### src/rtl/list_stream_cache_if.sv
// list_stream_cache_if: packet-in / element-out bus of list_stream_cache.
//
// Handshake rules for both directions: a transfer happens at a rising CLK
// edge where valid and ready are both 1. The producer of valid never waits
// for ready before raising valid, and once valid is high it keeps its data
// stable until the transfer happens. The ready side may change ready freely
// and ready never depends on valid in the same cycle.
//   input side : IN/in_valid from the fetcher, in_ready from the cache
//   output side: OUT/o_valid/o_last from the cache, i_ready from the consumer
// flush is a plain synchronous command from the fetcher side.
interface list_stream_cache_if #(
    parameter int DW = 32,
    parameter int FS = 8,
    parameter int BS = 2
);
    localparam int OW = $clog2(BS + 1);

    logic [FS*DW-1:0] IN;
    logic             in_valid;
    logic             in_ready;
    logic             flush;
    logic [DW-1:0]    OUT;
    logic             o_valid;
    logic             o_last;
    logic             i_ready;
    logic [OW-1:0]    occupancy;

    // Fetcher/consumer side (drives packets, flush and the output ready)
    modport master (
        output IN, in_valid, flush, i_ready,
        input  in_ready, OUT, o_valid, o_last, occupancy
    );

    // Cache side
    modport slave (
        input  IN, in_valid, flush, i_ready,
        output in_ready, OUT, o_valid, o_last, occupancy
    );
endinterface

### src/rtl/list_stream_cache.sv
// list_stream_cache: ring of BS line buffers. Each accepted fetch packet
// (header + up to FS-1 payload words) fills one line; lines are streamed
// out one word per cycle through a registered valid/ready output stage.
// Header: bit0 sequence toggle, bits [CW:1] payload count, bit DW-1 end of
// list. Optional duplicate-drop on the toggle bit is enabled by defining
// LIST_STREAM_CACHE_DUP_DROP_EN.
module list_stream_cache #(
    parameter int DW = 32,
    parameter int FS = 8,
    parameter int BS = 2
) (
    input  logic                 CLK,
    input  logic                 RESET_N,
    list_stream_cache_if.slave   bus
);
    localparam int TS = FS - 1;
    localparam int CW = $clog2(TS + 1);
    localparam int OW = $clog2(BS + 1);
    localparam int PW = $clog2(BS);
    localparam logic [CW-1:0] TS_C = CW'(TS);
    localparam logic [OW-1:0] BS_C = OW'(BS);

    // Line storage (no reset needed: a line is only read while valid)
    logic [DW-1:0] line_data_q [BS][TS];
    logic [CW-1:0] line_cnt_q  [BS];
    logic [BS-1:0] line_end_q;

    logic [BS-1:0] line_vld_q, line_vld_d;
    logic [PW-1:0] wr_ptr_q, wr_ptr_d;
    logic [PW-1:0] rd_ptr_q, rd_ptr_d;
    logic [CW-1:0] rd_word_q, rd_word_d;
    logic [OW-1:0] occ_q, occ_d;
    logic [DW-1:0] out_q, out_d;
    logic          o_valid_q, o_valid_d;
    logic          o_last_q, o_last_d;

    // Header decode
    logic [DW-1:0] hdr;
    logic [CW-1:0] hdr_cnt;
    logic [CW-1:0] cnt_clamp;
    logic          hdr_end;
    logic          unused_hdr;

    logic in_ready_w;
    logic accept;
    logic is_dup;
    logic alloc;

    // Read side
    logic          load;
    logic          rd_avail;
    logic [CW-1:0] rd_cnt;
    logic          rd_last_word;
    logic          free;

    assign hdr        = bus.IN[DW-1:0];
    assign hdr_cnt    = hdr[CW:1];
    assign hdr_end    = hdr[DW-1];
    assign cnt_clamp  = (int'(hdr_cnt) > TS) ? TS_C : hdr_cnt;
    assign unused_hdr = ^hdr;

    // Full is judged on the registered count only, so ready never looks at valid
    assign in_ready_w = (occ_q < BS_C);
    assign accept     = bus.in_valid & in_ready_w & ~bus.flush;

`ifdef LIST_STREAM_CACHE_DUP_DROP_EN
    logic last_tog_q, last_tog_d;
    assign is_dup = (hdr[0] == last_tog_q);
`else
    assign is_dup = 1'b0;
`endif

    // A zero-length or duplicate packet completes its handshake without a line
    assign alloc = accept & (cnt_clamp != '0) & ~is_dup;

    assign load         = ~o_valid_q | bus.i_ready;
    assign rd_avail     = line_vld_q[rd_ptr_q];
    assign rd_cnt       = line_cnt_q[rd_ptr_q];
    assign rd_last_word = (rd_word_q == (rd_cnt - CW'(1)));
    assign free         = ~bus.flush & load & rd_avail & rd_last_word;

    // Next-state: flush wins, otherwise output stage drain plus line allocation
    always_comb begin
        wr_ptr_d   = wr_ptr_q;
        rd_ptr_d   = rd_ptr_q;
        rd_word_d  = rd_word_q;
        line_vld_d = line_vld_q;
        occ_d      = occ_q;
        out_d      = out_q;
        o_valid_d  = o_valid_q;
        o_last_d   = o_last_q;
`ifdef LIST_STREAM_CACHE_DUP_DROP_EN
        last_tog_d = last_tog_q;
`endif
        if (bus.flush) begin
            wr_ptr_d   = '0;
            rd_ptr_d   = '0;
            rd_word_d  = '0;
            line_vld_d = '0;
            occ_d      = '0;
            o_valid_d  = 1'b0;
            o_last_d   = 1'b0;
        end else begin
            if (load) begin
                if (rd_avail) begin
                    out_d     = line_data_q[rd_ptr_q][rd_word_q];
                    o_valid_d = 1'b1;
                    o_last_d  = rd_last_word & line_end_q[rd_ptr_q];
                    if (rd_last_word) begin
                        rd_word_d            = '0;
                        rd_ptr_d             = rd_ptr_q + PW'(1);
                        line_vld_d[rd_ptr_q] = 1'b0;
                    end else begin
                        rd_word_d = rd_word_q + CW'(1);
                    end
                end else begin
                    o_valid_d = 1'b0;
                    o_last_d  = 1'b0;
                end
            end
            // wr_ptr line is always free when in_ready is high, so it never
            // collides with the line being freed in the same cycle
            if (alloc) begin
                line_vld_d[wr_ptr_q] = 1'b1;
                wr_ptr_d             = wr_ptr_q + PW'(1);
            end
            occ_d = occ_q + OW'(alloc) - OW'(free);
`ifdef LIST_STREAM_CACHE_DUP_DROP_EN
            if (accept && !is_dup) begin
                last_tog_d = hdr[0];
            end
`endif
        end
    end

    // Control and output registers
    always_ff @(posedge CLK or negedge RESET_N) begin
        if (!RESET_N) begin
            wr_ptr_q   <= '0;
            rd_ptr_q   <= '0;
            rd_word_q  <= '0;
            line_vld_q <= '0;
            occ_q      <= '0;
            out_q      <= '0;
            o_valid_q  <= 1'b0;
            o_last_q   <= 1'b0;
        end else begin
            wr_ptr_q   <= wr_ptr_d;
            rd_ptr_q   <= rd_ptr_d;
            rd_word_q  <= rd_word_d;
            line_vld_q <= line_vld_d;
            occ_q      <= occ_d;
            out_q      <= out_d;
            o_valid_q  <= o_valid_d;
            o_last_q   <= o_last_d;
        end
    end

`ifdef LIST_STREAM_CACHE_DUP_DROP_EN
    // Toggle of the last non-duplicate packet; survives flush, not reset
    always_ff @(posedge CLK or negedge RESET_N) begin
        if (!RESET_N) begin
            last_tog_q <= 1'b1;
        end else begin
            last_tog_q <= last_tog_d;
        end
    end
`endif

    // Line fill: payload word p lands in slot p-1; slots past cnt are don't-care
    always_ff @(posedge CLK) begin
        if (alloc) begin
            line_cnt_q[wr_ptr_q] <= cnt_clamp;
            line_end_q[wr_ptr_q] <= hdr_end;
            for (int s = 0; s < TS; s++) begin
                line_data_q[wr_ptr_q][s] <= bus.IN[(s+1)*DW +: DW];
            end
        end
    end

    assign bus.in_ready  = in_ready_w;
    assign bus.OUT       = out_q;
    assign bus.o_valid   = o_valid_q;
    assign bus.o_last    = o_last_q;
    assign bus.occupancy = occ_q;

endmodule

### src/flat_wrapper.sv
// flat-port wrapper written by rule: the top's interface ports become plain ports
module list_stream_cache_flat 
#(
    parameter int DW = 32,
    parameter int FS = 8,
    parameter int BS = 2
)
  (CLK, RESET_N, bus_IN, bus_in_valid, bus_flush, bus_i_ready, bus_in_ready, bus_OUT, bus_o_valid, bus_o_last, bus_occupancy);
  list_stream_cache_if #(.DW(DW), .FS(FS), .BS(BS)) bus_i ();
  input  logic CLK;
  input  logic RESET_N;
  input wire logic [$bits(bus_i.IN)-1:0] bus_IN;
  input wire logic [$bits(bus_i.in_valid)-1:0] bus_in_valid;
  input wire logic [$bits(bus_i.flush)-1:0] bus_flush;
  input wire logic [$bits(bus_i.i_ready)-1:0] bus_i_ready;
  output wire logic [$bits(bus_i.in_ready)-1:0] bus_in_ready;
  output wire logic [$bits(bus_i.OUT)-1:0] bus_OUT;
  output wire logic [$bits(bus_i.o_valid)-1:0] bus_o_valid;
  output wire logic [$bits(bus_i.o_last)-1:0] bus_o_last;
  output wire logic [$bits(bus_i.occupancy)-1:0] bus_occupancy;
  assign bus_i.IN = bus_IN;
  assign bus_i.in_valid = bus_in_valid;
  assign bus_i.flush = bus_flush;
  assign bus_i.i_ready = bus_i_ready;
  assign bus_in_ready = bus_i.in_ready;
  assign bus_OUT = bus_i.OUT;
  assign bus_o_valid = bus_i.o_valid;
  assign bus_o_last = bus_i.o_last;
  assign bus_occupancy = bus_i.occupancy;
  list_stream_cache #(.DW(DW), .FS(FS), .BS(BS)) u_core (.CLK(CLK), .RESET_N(RESET_N), .bus(bus_i));
endmodule
### config.mk
export PLATFORM = asap7
export DESIGN_NAME = list_stream_cache_flat
export DESIGN_NICKNAME = d
export VERILOG_FILES = /design/src/rtl/list_stream_cache_if.sv /design/src/rtl/list_stream_cache.sv /design/src/flat_wrapper.sv
export SDC_FILE = /design/constraint.sdc
export NUM_CORES = 1
export LEC_CHECK = 0
export BUFFER_PORTS_ARGS = -buffer_cell BUFx4_ASAP7_75t_R
export CAP_MARGIN = 30
export CORE_MARGIN = 1.5
export CORE_UTILIZATION = 40
export CORNER = BC
export DETAILED_ROUTE_END_ITERATION = 6
export GPL_TIMING_DRIVEN = 0
export PLACE_DENSITY_LB_ADDON = 0.08
export REMOVE_ABC_BUFFERS = 1
export SYNTH_ARGS = -nofsm -noshare
export SYNTH_HDL_FRONTEND = slang
export SYNTH_SLANG_ARGS = --single-unit
### constraint.sdc
# times in ps, capacitances in fF
create_clock -name CLK -period 550 [get_ports CLK]
set_input_delay 82.5 -clock CLK [delete_from_list [all_inputs] [get_ports CLK]]
set_output_delay 82.5 -clock CLK [all_outputs]
set_load 0.5 [all_outputs]
# --- After elaboration in Yosys (flattened, before gate mapping) ---
# Memories as Yosys holds them, arrays and structs flattened.
# Index checks and enable logic that the tools add are counted.
word_totals:
  inputBits: 261
  memories: 2
  mem_bits_rw: 454
  elab_cells: 85
  ff_bits: 45
mem_list:
  columns: ["memory", "words", "width", "rd", "rd_clocked_by_memory_dff", "write_ports", "line", "source"]
  rows:
  - ["u_core.line_data_q", 2, 224, 1, 0, 1, "list_stream_cache.sv:24", "logic [DW-1:0] line_data_q [BS][TS];"]
  - ["u_core.line_cnt_q", 2, 3, 1, 0, 1, "list_stream_cache.sv:25", "logic [CW-1:0] line_cnt_q [BS];"]
op_classes:
  n_reduce_logical: 10
  bitwise_logic: 14
  muxes: 37
  n_eq_ne: 1
  magnitude_cmp: 6
  n_addsub: 6
ops:
  columns: ["operator", "count"]
  rows:
  - ["32-bit binary-select mux with 3-bit select", 1]
  - ["32-bit 2-to-1 mux", 2]
  - ["1-bit 2-to-1 mux", 20]
  - ["2-bit 2-to-1 mux", 7]
  - ["3-bit 2-to-1 mux", 4]
  - ["2-bit nonzero test", 4]
  - ["1-bit AND", 7]
  - ["3-bit AND reduction", 2]
  - ["4-bit >= comparator (second input constant)", 1]
  - ["1-bit by 2-bit < comparator with 1-bit output (second input constant)", 2]
  - ["3-bit NOT with 4-bit output", 1]
  - ["3-bit by 1-bit adder with 3-bit output (second input constant)", 1]
  - ["3-bit equality test", 1]
  - ["3-bit nonzero test", 1]
  - ["3-bit by 1-bit subtractor with 3-bit output (second input constant)", 1]
  - ["1-bit adder (second input constant)", 2]
  - ["2-bit by 1-bit adder with 2-bit output", 1]
  - ["2-bit AND", 1]
  - ["2-bit bitwise mux", 1]
  - ["1-bit demux with 1-bit select", 2]
  - ["1-bit >= comparator (second input constant)", 2]
  - ["1-bit logical AND", 2]
  - ["2-bit < comparator (second input constant)", 1]
  - ["1-bit NOT", 2]
  - ["other kinds (5)", 5]

# --- Depth between registers and ports, before layout ---
# Gate-level depths: netlist of run 1.
depth:
  word_depth: 13
  depth_mapped: 9
  mapped_depth_nobuf: 7

# --- Least setup slack after synthesis of run 1 ---
# No wires, ideal clock.
synth_timing:
  path_kind: "input to register"
  from: "input port bus_flush"
  to: "memory u_core.line_data_q[1][183] in the netlist's numbering"
  slack_ps: 305.5
  cell_stages: 8
  arrival_ps: 229.3
  setup_time_ps: 15.2
  cell_sequence: "INVx1 -> AND3x1 -> NAND2x1 -> NOR2x2 -> BUFx2 -> BUFx2 -> AND2x2 -> AO21x1"
synth_between:
  elab_chain_len: 5
synth_rtl:
  columns: ["item", "line", "source"]
  rows:
  - ["start: declaration", "flat_wrapper.sv:14", "input wire logic [$bits(bus_i.flush)-1:0] bus_flush;"]
  - ["1-bit NOT (no source line)", null, null]
  - ["1-bit AND", "list_stream_cache.sv:64", "assign accept = bus.in_valid & in_ready_w & ~bus.flush;"]
  - ["1-bit AND", "list_stream_cache.sv:74", "assign alloc = accept & (cnt_clamp != '0) & ~is_dup;"]
  - ["1-bit 2-to-1 mux", "list_stream_cache.sv:172", "if (alloc) begin"]
  - ["1-bit 2-to-1 mux (implied by the code)", "list_stream_cache.sv:176", "line_data_q[wr_ptr_q][s] <= bus.IN[(s+1)*DW +: DW];"]
  - ["end: declaration", "list_stream_cache.sv:24", null]
# No other way between the ends.

# --- Worst setup path in the final report of run 1 ---
layout_timing:
  from: "register u_core.rd_ptr_q"
  to: "register u_core.out_q[3], in the netlist u_core.bus.OUT[3]"
layout_between:
  elab_chain_len: 4
  elab_cells_between_ends: 7
layout_rtl:
  columns: ["item", "line", "source"]
  rows:
  - ["start: declaration", "list_stream_cache.sv:30", "logic [PW-1:0] rd_ptr_q, rd_ptr_d;"]
  - ["start signal: assignment", "list_stream_cache.sv:149", "rd_ptr_q <= rd_ptr_d;"]
  - ["memory read 2 x 224 bit", null, null]
  - ["32-bit binary-select mux with 3-bit select", "list_stream_cache.sv:106", "out_d = line_data_q[rd_ptr_q][rd_word_q];"]
  - ["32-bit 2-to-1 mux (implied by the code) (2 in series)", "list_stream_cache.sv:106", null]
  - ["end signal: assignment", "list_stream_cache.sv:153", "out_q <= out_d;"]
  - ["end: declaration", "list_stream_cache.sv:33", "logic [DW-1:0] out_q, out_d;"]
# Parallel ways exist; a longest one is shown, timed or not. The select of a mux whose other input is x is not followed.
# A chain may end at the register's enable or synchronous reset.

==> results of run 1 <==
[cells by family (layout without fill, tap and decap cells)]
| group | count (synthesis) | after routing | share of synthesized area, % |
|---|---|---|---|
| compound gates | 830 | 830 | 25.0 |
| other cells | 1 | 43 | 0.0135 |
| simple gates | 779 | 779 | 21.2 |
| flops | 499 | 499 | 45.9 |
| buf+inv | 407 | 582 | 7.64 |
| xor+xnor | 5 | 5 | 0.260 |
[area by class of cell]
class                           count  area (sq um)
Clock buffer                       38          10.3
Sequential cell                   499           149
Multi-Input combinational cell   1614           151
Inverter                          203          8.94
Tap cell                          263          7.67
Timing Repair Buffer              327          43.0
Clock inverter                     14          1.43
Fill cell                        4088           433
Tie cell                           43          1.88
[state kept, by name (all words and copies together), names as in the netlist]
signal                flops
u_core.bus.o_valid        1
u_core.line_data_q      448
u_core.line_end_q         2
u_core.line_vld_q         2
u_core.rd_ptr_q           1
u_core.wr_ptr_q           1
u_core.rd_word_q          3
u_core.bus.o_last         1
u_core.bus.occupancy      2
u_core.bus.OUT           32
u_core.line_cnt_q         6
[per-layer routing]
metal	track usage (%)	vias up	part of all wire, %
M4	2.04	224	7.4
M1	-	8755	-
M6	0	0	0
M7	0	-	0
M3	19.1	1105	46
M5	3.08	2	5.4
M2	22.6	12600	41
[Yosys cell counts]
master,instances,area [sq um]
XNOR2x2_ASAP7_75t_R,2,0.321
BUFx3_ASAP7_75t_R,17,1.49
OR4x1_ASAP7_75t_R,31,3.16
BUFx6f_ASAP7_75t_R,10,1.46
DFFHQNx1_ASAP7_75t_R,456,133
AND2x2_ASAP7_75t_R,103,9.01
INVx1_ASAP7_75t_R,201,8.79
OAI21x1_ASAP7_75t_R,36,4.20
OA31x2_ASAP7_75t_R,1,0.219
AO21x2_ASAP7_75t_R,1,0.102
TIEHIx1_ASAP7_75t_R,1,0.0437
DFFASRHQNx1_ASAP7_75t_R,43,16.3
NOR2x1_ASAP7_75t_R,298,26.1
AOI21x1_ASAP7_75t_R,4,0.467
OA211x2_ASAP7_75t_R,193,22.5
AND3x1_ASAP7_75t_R,73,6.39
NOR2x2_ASAP7_75t_R,1,0.146
INVx2_ASAP7_75t_R,1,0.0583
AO21x1_ASAP7_75t_R,525,45.9
NAND2x1_ASAP7_75t_R,229,20.0
OA21x2_ASAP7_75t_R,34,3.47
XNOR2x1_ASAP7_75t_R,3,0.525
OR2x2_ASAP7_75t_R,37,3.24
AO221x1_ASAP7_75t_R,1,0.146
AND4x1_ASAP7_75t_R,1,0.102
AND2x4_ASAP7_75t_R,1,0.146
OR3x1_ASAP7_75t_R,3,0.262
BUFx4f_ASAP7_75t_R,1,0.117
BUFx2_ASAP7_75t_R,176,12.8
NOR3x1_ASAP7_75t_R,2,0.321
AO32x1_ASAP7_75t_R,34,3.97
INVx3_ASAP7_75t_R,1,0.0729
AO33x2_ASAP7_75t_R,1,0.146
[where the power goes]
part / internal, mW / switching [mW] / total [mW]
registers: 2.01 / 0.249 / 2.26
clock network: 0.544 / 0.512 / 1.06
logic: 0.746 / 0.523 / 1.27
[path summary, 6_finish.rpt]
kind / from / endpoint / slack, ps
worst max-delay path: u_core.rd_ptr_q / u_core.bus.OUT[3] / 68
worst min-delay path: RESET_N / u_core.bus.OUT[2] / 14
worst max register to register: u_core.rd_ptr_q / u_core.bus.OUT[3] / 68
worst min register to register: u_core.line_data_q[0][140] / u_core.line_data_q[0][140] / 45
max in group asynchronous: RESET_N / u_core.bus.OUT[18] / 487
min in group CLK: bus_flush / u_core.line_vld_q[1] / 17
==> results by stage, run 1 <==
Run status:
- The flow ran to the end, and the final reports show no timing, DRC or antenna violations.

Timing:
- The final number of hold-violating endpoints came to 0.
- Headroom to the max-slew limit came out at 36.0%.
- The post-route clock skew is roughly 9 ps.
- The final total negative setup slack is 0 ps.
- Derived from the worst setup path, the maximum achievable clock frequency is between 2000 and 2500 MHz.
- The tightest hold path in the finished design has a slack of approximately 14 ps.
- The number of pins with negative max-slew slack in the final report is 0.
- Setup repair after global routing left no endpoint under its margin.
- The share of the clock period used by the worst path is 87.6%.
- The worst path needs 482 ps of the cycle, external delays included.
- The final number of setup-violating endpoints is 0.
- In the post-route analysis, the smallest setup slack over all paths is ~68 ps.
- For the pin with the worst max-slew slack, the measured transition is 205 ps.

Critical path:
- The critical path goes through BUFx12, BUFx12, BUFx12f, INVx4, BUFx16f, OAI21x1, AND3x1, BUFx12f, INVx1, BUFx12f, AO21x1.
- The cell family with the largest share of critical-path delay is buffers and inverters.
- The cell occurring most often along the worst timing path is BUFx12f_ASAP7_75t_R.
- At the worst endpoint, the required time is approximately 610 ps.
- At the worst endpoint, the arrival time is between 500 and 600 ps.
- The number of buffers and inverters on the critical path is 8.
- For the worst flop-to-flop path, the logic depth is 11.
- Among all stages on the critical path, the largest delay is contributed by DFFASRHQNx1_ASAP7_75t_R.
- The largest fanout of any net on the critical path is 70.
- The worst setup path is launched from a register.
- For this run, the slowest stage of the critical path takes 70 ps.
- The critical path runs through a total of 11 cells.
- The kind of critical path is reg2reg.
- STA classifies the critical path endpoint as a register.

Power:
- IR analysis of the VDD net gives a maximum drop of 5.20 mV.
- Summed over all cells, the static leakage comes to roughly 250 nW.
- For this design the ratio of total power to cell area is 12300 nW/um^2.
- The design draws 4.59 mW.

Drt:
- The total length of routed wires is 8170 um.
- For this run, design rule violations remaining after detail routing come to 0.
- In the routed layout, each cell is associated on average with a via count of 7.55.
- Summed over all nets, wire length on M3 after detailed routing comes to approximately 3800 um.
- The length of the first detailed-routing pass in iterations is 4.
- The DRC violation total after the first TritonRoute iteration is 470.
- The overall via count from detail_route is 22700.
- Detailed routing placed a total of 606 um of wire on M4.
- After detailed routing, the wire length on M2 is about 3300 um.
- After detailed routing, the average wire length per cell comes to 2.72 um.
- The count of nets left with antenna violations once routing finished came out at 0.

Placed design:
- The placer's final routability congestion estimate is 0.534.
- The instance area after placement is 362 sq um.
- During placement, the flow inserted port buffers numbering 269.
- The final HPWL from detailed placement is 5450 um.
- Before CTS, the worst setup slack after placement is around 76 ps.
- The total instance count after detailed placement is between 2000 and 3000.

Yosys:
- The sequential element share of the synthesized area is 45.9%.
- The post-synthesis sequential element count is ~500.
- For this run, the number of Yosys warnings is 1.
- After technology mapping, the gate count stands at ~2500.
- The number of distinct library cells after synthesis is 33.
- The cell area after technology mapping is 325 sq um.
- The mean post-synth cell area is around 0.13 sq um.

Global route:
- The number of global-route vias before repair was ~21000.
- For this run the aggregate overflow at the end of global routing stands at 0.
- Across every metal layer, demand over resource in global routing totals roughly a tenth.
- Entering global routing, the biggest net connects between 70 and 80 pins.
- The first global-routing pass estimated about 12000 um of wire.

Clocking:
- CTS saw 499 sinks.
- The post-CTS setup-driven buffer insertion count is 0.
- The cell chosen for the clock root is BUFx8_ASAP7_75t_R.
- Clock-pin slew was measured on the worst setup and hold paths at between 10 and 15 ps.
- The clock tree from TritonCTS is built.
- The later pin in the worst-skew pair is clocked with a latency of 78 ps.
- The number of buffers inserted for hold repair after clock tree synthesis is 0.
- The number of clock buffers added by TritonCTS is 28.
- The number of gates resized after cts is 0.
- The H-tree depth is 1.
- The maximum buffer depth of the clock tree is 3.

Finish:
- 0 antenna diodes ended up in the layout.
- Once layout is complete, the utilization of the core stands at roughly 46%.
- The top cell types in the final layout, fill and taps aside, are 525 x AO21x1_ASAP7_75t_R, 456 x DFFHQNx1_ASAP7_75t_R, 298 x NOR2x1_ASAP7_75t_R.
- Leaving out fill and tap cells, the most frequent cell in the layout is AO21x1_ASAP7_75t_R.
- The final instance area is 374 sq um.
- The area growth from synthesis to layout is 14.9%.
- The count of nets after finishing is ~3000.
- The share of cells above drive strength 1 is 27.6%.
- The post-route non-filler standard cell count is 3001.

Die:
- The number of rows created at floorplan is about 110.
- The initial standard-cell utilization of the core is about two fifths.
- The core region area is 807 sq um.
- Pin placement for this block handled 298 I/O pins.
- From left edge to right edge, the die measures approximately 32 um.
- The die extent in y is 31.5 um.
- The die covers 993 sq um.

Min path:
- The tightest min-delay check is of the in2async type.

Flow run:
- Across the run, the number of max-cap violations was 0.
(Power assumes the default switching activity.)
==> inputs of run 2 (changes only) <==
CAP_MARGIN = 20   (was 30)
PLACE_DENSITY_LB_ADDON = default   (was 0.08)
==> run 2 against run 1 <==
  * Total power grew 1.1%
  * Global-route usage shrank 0.076 points
  * Sequential cell count is the same
  * Cell count is essentially flat
  * Count of clock-buffer cells in the layout grew 5
  * Critical path depth is the same
  * Register-to-register slack gained 94 ps
  * Via count grew 0.11%
  * Clock skew shrank 1.7 ps
  * Hold slack gained 0.86 ps
==> results by stage, run 2 (synthesized netlist as in run 1, its figures left out) <==
Run status:
- Run status: finished clean (unchanged).

Die:
- The die area was 993 sq um (unchanged).
- The horizontal die dimension is 31.5 um (unchanged).
- The number of rows created at floorplan is 105 (unchanged).
- The core region area is 807 sq um (unchanged).
- The boundary pin count is 298 (unchanged).
- The die extent in y is 31.5 um (unchanged).
- The initial standard-cell utilization of the core was 40.3% (unchanged).

Finish:
- The register cell area after layout was 149 sq um (unchanged).
- The filler cell count is 4016 (was 4088).
- The synthesis-to-layout area growth was 15.2% (was 14.9%).
- The multi-input combinational cell area is 151 sq um (unchanged).
- The post-layout utilization of the core is 46.4% (was 46.3%).
- The most common cell after layout, fill and taps aside was AO21x1_ASAP7_75t_R (unchanged).
- The register bank with the most flops is u_core.line_data_q (unchanged).
- The post-route non-filler standard cell count is 3003 (was 3001).
- The share of cells above drive strength 1 was 27.7% (was 27.6%).
- The antenna diode count is 0 (unchanged).
- The final instance area came to 374 sq um (about the same).
- The number of flip-flops in the largest register is 448 (unchanged).
- The count of nets after finishing came to 2979 (was 2977).
- Most frequent cells in the layout: 525 x AO21x1_ASAP7_75t_R, 456 x DFFHQNx1_ASAP7_75t_R, 298 x NOR2x1_ASAP7_75t_R (unchanged).

Critical path:
- The startpoint of the worst register-to-register path is u_core.bus.occupancy[1] (was u_core.rd_ptr_q).
- The setup slack of the most critical reg-to-reg path is 163 ps (was 68 ps).
- The type of element capturing the critical path was a register (unchanged).
- The data required time of the critical path is 621 ps (was 607 ps).
- The kind of critical path was in2reg (was reg2reg).
- The launching element type of the critical path is an input port (was register).
- The timing startpoint of the critical path is bus_flush (was u_core.rd_ptr_q).
- The number of cells on the worst reg-to-reg path is 9 (was 11).
- The end point of the critical path is u_core.line_data_q[1][167] (was u_core.bus.OUT[3]).
- The critical path data arrival time is 461 ps (was 539 ps).
- The worst flop-to-flop path endpoint was u_core.line_data_q[1][167] (was u_core.bus.OUT[3]).
- The largest fanout of any net on the critical path is 41 (was 70).

Timing:
- The minimum clock period after layout is 390 ps (was 482 ps).
- The fmax is 2570 MHz (was 2080 MHz).
- The setup slack of the critical path after layout is 160 ps (was 68.3 ps).
- The number of pins with negative max-slew slack in the final report is 0 (unchanged).
- The share of the clock period used by the worst path was 70.9% (was 87.6%).
- The post-route clock skew is 7.57 ps (was 9.24 ps).
- The slew of the pin with the lowest slew margin is 262 ps (was 205 ps).
- The final number of hold-violating endpoints was 0 (unchanged).
- The headroom to the max-slew limit is 18.1% (was 36.0%).
- Unrepaired setup endpoints after global routing: false (unchanged).
- The final total negative setup slack is 0 ps (unchanged).
- The final number of setup-violating endpoints is 0 (unchanged).

Clocking:
- The clock tree from TritonCTS is built (unchanged).
- The number of gates resized after cts is 0 (unchanged).
- The total number of clock tree sinks is 499 (unchanged).
- The H-tree depth is 1 (unchanged).
- The post-CTS setup-driven buffer insertion count is 0 (unchanged).
- The cell chosen for the clock root was BUFx8_ASAP7_75t_R (unchanged).
- The maximum buffer depth of the clock tree is 3 (unchanged).
- The number of buffers inserted for hold repair after clock tree synthesis came to 0 (unchanged).
- The clock transition at the register clock pins on the worst setup and hold paths after CTS was 15 ps (about the same).
- The total CTS buffers is 28 (unchanged).
- The latest clock arrival within the worst-skew pair came to 77 ps (was 78 ps).

Global route:
- The number of global-route vias before repair came to 21100 (about the same).
- The first-pass GRT wire length was 12100 um (was 12200 um).
- The global-route usage over all layers is 9.52% (was 9.60%).
- The pin count of the biggest net entering global routing was 67 (was 73).
- The leftover overflow at the end of global routing is 0 (unchanged).

Placed design:
- The minimum setup slack after placement came to 87.8 ps (was 75.5 ps).
- The number of I/O port buffers is 269 (unchanged).
- The instance area after placement was 362 sq um (about the same).
- The final HPWL from detailed placement is 5330 um (was 5450 um).
- The placer's final routability congestion estimate came to 0.542 (was 0.534).
- The total instance count after detailed placement is 2951 (was 2949).

Drt:
- The total length of routed wires came to 8100 um (was 8170 um).
- The DRC violation count after routing was 0 (unchanged).
- The overall via count from detail_route is 22700 (about the same).
- The detail-routed via count per cell came to 7.55 (about the same).
- The DRC violation total after the first TritonRoute iteration is 527 (was 470).
- The length of the first detailed-routing pass in iterations is 4 (unchanged).
- The final routed wire length divided by cell count came to 2.70 um (was 2.72 um).
- The number of routed nets with antenna violations was 0 (unchanged).

Min path:
- The worst hold-check path type is in2reg (was in2async).

Power:
- The static leakage is 247 nW (was 246 nW).
- The peak supply drop is 4.48 mV (was 5.20 mV).
- The total power divided by cell area came to 12400 nW/um^2 (was 12300 nW/um^2).

Flow run:
- The max-capacitance violation count is 0 (unchanged).
==> run 2: area by class of cell <==
class                           count  share of cell area, %
Clock buffer                       43                   3.02
Tap cell                          263                   2.05
Sequential cell                   499                   39.9
Timing Repair Buffer              329                   11.4
Multi-Input combinational cell   1614                   40.3
Clock inverter                      9                  0.401
Inverter                          203                   2.39
Tie cell                           43                  0.502
==> run 2: worst min path at each step <==
| stage | startpoint | endpoint | slack, ps | cells past startpoint |
|---|---|---|---|---|
| 3_3_place_gp | u_core.line_data_q[1][101] | u_core.line_data_q[1][101] | 44 | 2 |
| 5_1_grt | bus_flush | u_core.line_vld_q[0] | 7 | 2 |
| 6_report | bus_flush | u_core.line_vld_q[0] | 15 | 2 |
| 3_5_place_dp | u_core.line_data_q[1][119] | u_core.line_data_q[1][119] | 44 | 2 |
| 2_1_floorplan | u_core.line_data_q[0][128] | u_core.line_data_q[0][128] | 43 | 2 |
| 4_1_cts | bus_flush | u_core.line_vld_q[0] | 10 | 2 |
==> run 2: per-stage QoR <==
step / hold slack [ps] / power, mW
6_report: 14.7 / 4.64
5_1_grt: 7.28 / 4.77
4_1_cts: 9.60 / 4.66
3_5_place_dp: 44.3 / 3.57
3_3_place_gp: 44.3 / 3.76
2_1_floorplan: 43.4 / 3.41
==> run 2: where the power goes <==
group	switching (mW)	internal (mW)	leakage (nW)
registers	0.248	2.01	75.6
clock network	0.515	0.591	11.9
logic	0.523	0.746	159
==> run 2: per-layer routing <==
metal / vias up / global-route usage, % / wire, um
M7: - / 0.106 / 10
M6: 2 / 0 / 0
M5: 4 / 2.15 / 309
M4: 234 / 2.45 / 691
M3: 1192 / 19.3 / 3840
M2: 12500 / 22.3 / 3240
M1: 8760 / - / -
==> run 2: critical path, stage by stage <==
cell,delay [ps]
BUFx4_ASAP7_75t_R,17
INVx1_ASAP7_75t_R,28
AND3x1_ASAP7_75t_R,27
NAND2x1_ASAP7_75t_R,26
NOR2x2_ASAP7_75t_R,53
BUFx16f_ASAP7_75t_R,40
BUFx16f_ASAP7_75t_R,24
BUFx16f_ASAP7_75t_R,27
BUFx16f_ASAP7_75t_R,27
AND2x2_ASAP7_75t_R,29
AO21x1_ASAP7_75t_R,16
==> inputs of run 3 (changes only) <==
clock period = 380 ps   (was 550 ps; I/O delays follow)
==> run 3 against run 2 <==
  * The flow now finishes with violations (negative setup slack)
  * Total power increased by 46%
  * Sequential power increased by 45%
  * Global-route usage increased by 0.064 points
  * Largest cell class unchanged
  * Non-clock buffer count increased by 204
  * Sequential share of layout area decreased by 1.5 points
  * Hold slack got worse by 8.7 ps
==> results by stage, run 3 (synthesized netlist as in run 1, its figures left out) <==
Timing:
- Unrepaired setup endpoints after global routing: false (unchanged).
- The post-route clock skew is 7.37 ps (was 7.57 ps).
- The setup slack of the critical path after layout is -3.56 ps (was 160 ps).
- The slew of the pin with the lowest slew margin is 216 ps (was 262 ps).
- The headroom to the max-slew limit is 32.3% (was 18.1%).
- The final total negative setup slack is -17.2 ps (was 0 ps).
- The number of pins with negative max-slew slack in the final report is 0 (unchanged).
- The worst path uses 101% of the clock period.
- The final number of hold-violating endpoints is 0 (unchanged).
- The fmax is 2610 MHz.
- Counting I/O delays and the setup requirement, the final critical path takes 384 ps.
- The final number of setup-violating endpoints was 6 (was 0).

Placed design:
- The minimum setup slack after placement is -56.7 ps (was 87.8 ps).
- The number of I/O port buffers is 269 (unchanged).
- The final HPWL from detailed placement came to 5330 um (unchanged).
- The total instance count after detailed placement is 2951 (unchanged).
- The placer's final routability congestion estimate is 0.542 (unchanged).

Finish:
- The count of nets after finishing is 3184 (was 2979).
- The antenna diode count is 0 (unchanged).
- The filler cell count is 4026 (was 4016).
- Most frequent cells in the layout: 525 x AO21x1_ASAP7_75t_R, 456 x DFFHQNx1_ASAP7_75t_R, 299 x NOR2x1_ASAP7_75t_R (was 525 x AO21x1_ASAP7_75t_R, 456 x DFFHQNx1_ASAP7_75t_R, 298 x NOR2x1_ASAP7_75t_R).
- The number of flip-flops in the largest register was 448 (unchanged).
- The share of cells above drive strength 1 is 32.7% (was 27.7%).
- The post-route non-filler standard cell count is 3208 (was 3003).
- The synthesis-to-layout area growth is 19.8% (was 15.2%).
- The post-layout utilization of the core came to 48.3% (was 46.4%).
- The most common cell after layout, fill and taps aside was AO21x1_ASAP7_75t_R (unchanged).
- The register bank with the most flops is u_core.line_data_q (unchanged).

Critical path:
- The type of element capturing the critical path is a register (unchanged).
- The critical path data arrival time came to 455 ps (was 461 ps).
- The largest fanout of any net on the critical path is 41 (unchanged).
- The launching element type of the critical path was a register (was input port).
- The number of cells on the worst reg-to-reg path is 9 (unchanged).
- The kind of critical path was reg2reg (was in2reg).
- The setup slack of the most critical reg-to-reg path is -4 ps (was 163 ps).
- The worst flop-to-flop path endpoint is u_core.line_data_q[1][167] (unchanged).
- The startpoint of the worst register-to-register path was u_core.bus.occupancy[1] (unchanged).
- The data required time of the critical path is 452 ps (was 621 ps).
- The highest-delay cell along the critical path was DFFASRHQNx1_ASAP7_75t_R (was NOR2x2_ASAP7_75t_R).
- Crit path cell chain: AND3x1, NAND2x1, NOR2x2, BUFx16f, BUFx16f, BUFx16f, BUFx16f, AND2x2, AO21x1 (was BUFx4, INVx1, AND3x1, NAND2x1, NOR2x2, BUFx16f, BUFx16f, BUFx16f, BUFx16f, AND2x2, AO21x1).
- The delay contributed by the slowest stage of the critical path came to 54 ps (was 53 ps).
- The cell occurring most often along the worst timing path is BUFx16f_ASAP7_75t_R (unchanged).

Global route:
- The leftover overflow at the end of global routing came to 0 (unchanged).
- The first-pass GRT wire length is 12300 um (was 12100 um).
- The pin count of the biggest net entering global routing is 67 (unchanged).
- The global-route usage over all layers is 9.59% (was 9.52%).
- The number of global-route vias before repair came to 22200 (was 21100).

Power:
- The combinational group share of total power was 27.9% (was 27.4%).
- The total power divided by cell area is 17400 nW/um^2 (was 12400 nW/um^2).
- The internal power consumption came to 4.88 mW (was 3.35 mW).
- The peak supply drop is 6.47 mV (was 4.48 mV).
- The part of the total power dissipated in sequential elements was 48.4% (was 48.8%).
- The proportion of power drawn by the clock network is 23.7% (was 23.9%).
- The switching power came to 1.88 mW (was 1.29 mW).
- The overall power consumption is 6.76 mW (was 4.64 mW).
- The switching share of total power is 27.8% (was 27.7%).
- The static leakage is 256 nW (was 247 nW).

Min path:
- The worst hold-check path type is in2async (was in2reg).

Drt:
- The DRC violation count after routing was 0 (unchanged).
- The total length of routed wires is 8170 um (was 8100 um).
- The detail-routed via count per cell is 7.37 (was 7.55).
- The final routed wire length divided by cell count came to 2.55 um (was 2.70 um).
- The wire length on M3 is 3880 um (was 3840 um).
- The DRC violation total after the first TritonRoute iteration is 504 (was 527).
- The routed wire length on M4 is 655 um (was 691 um).
- The length of the first detailed-routing pass in iterations is 4 (unchanged).
- The number of routed nets with antenna violations came to 0 (unchanged).
- The wire length the detailed router placed on M2 is 3310 um (was 3240 um).
- The overall via count from detail_route is 23600 (was 22700).

Die:
- The die extent in y is 31.5 um (unchanged).
- The boundary pin count is 298 (unchanged).
- The die area is 993 sq um (unchanged).
- The core region area is 807 sq um (unchanged).
- The horizontal die dimension is 31.5 um (unchanged).
- The number of rows created at floorplan is 105 (unchanged).
- The initial standard-cell utilization of the core was 40.3% (unchanged).

Clocking:
- The clock transition at the register clock pins on the worst setup and hold paths after CTS was 15 ps (about the same).
- The latest clock arrival within the worst-skew pair is 77 ps (about the same).
- The total number of clock tree sinks is 499 (unchanged).
- The cell chosen for the clock root was BUFx8_ASAP7_75t_R (unchanged).
- The total CTS buffers is 28 (unchanged).
- The H-tree depth was 1 (unchanged).
- The clock tree from TritonCTS is built (unchanged).
- The maximum buffer depth of the clock tree came to 3 (unchanged).

Run status:
- Run status: complete, but fails checks (was finished clean).
- The final reports fail on negative setup slack.

Flow run:
- The max-capacitance violation count is 0 (unchanged).
## run 3: cell count changes in the layout (fill, tap and decap cells not counted), sizes merged
cell	delta
BUF	+204
NOR2	+1
## run 3: worst max-delay path by stage
stage                                  startpoint  cells past startpoint  slack (ps)                         end
after detailed placement                bus_flush                      8         -57  u_core.line_data_q[0][206]
after floorplan                   u_core.wr_ptr_q                      3        -683     u_core.line_cnt_q[0][0]
after global placement            u_core.rd_ptr_q                      5       -1095          u_core.bus.OUT[11]
final                     u_core.bus.occupancy[1]                      9          -4  u_core.line_data_q[1][167]
after global routing      u_core.bus.occupancy[1]                      9           7   u_core.line_data_q[1][48]
after CTS                 u_core.bus.occupancy[1]                      6           4  u_core.line_data_q[0][206]
## run 3: per-layer routing
metal | track usage [%] | vias up | part of all wire [%]
M7 | 0.106 | - | 0.12
M6 | 0 | 2 | 0
M5 | 2.24 | 2 | 3.8
M4 | 1.83 | 235 | 8.0
M3 | 19.5 | 1228 | 47
M2 | 22.9 | 13000 | 41
M1 | - | 9172 | -
## run 3: worst max-delay path: cells and delay by family (launching register included)
family                 cells  cell delay, ps
AO/OA/AOI/OAI              1              16
flip-flops                 1              54
buffers and inverters      4             115
AND/OR/NAND/NOR            4             129
## run 3: cell type report
cell class	instances	area, sq um	share of cell area (%)
Clock buffer	43	11.3	2.90
Tie cell	43	1.88	0.483
Inverter	203	8.94	2.30
Clock inverter	9	1.50	0.386
Sequential cell	499	149	38.3
Tap cell	263	7.67	1.97
Multi-Input combinational cell	1615	151	38.8
Timing Repair Buffer	533	57.7	14.8
## run 3: power by group through the flow
stage	Clock (mW)	Sequential, mW	Combinational [mW]
2_1_floorplan	0	3.35	1.59
3_3_place_gp	0	3.39	2.06
3_5_place_dp	0	3.34	1.83
4_1_cts	1.62	3.28	1.89
5_1_grt	1.68	3.30	1.98
6_report	1.60	3.27	1.89
## run 3: repair_timing
action	CTS	global route
hold buffers	202	1
resized for setup	0	1
endpoints found under the hold margin	326	1
setup buffers	0	1
endpoints found under the setup margin	0	36
## run 3: per-stage QoR
step                      hold WS (ps)  area, sq um
final                             5.94          389
after global routing              2.02          389
after CTS                       0.0289          389
after detailed placement          44.3          362
after global placement            44.3          346
after floorplan                   40.1          311
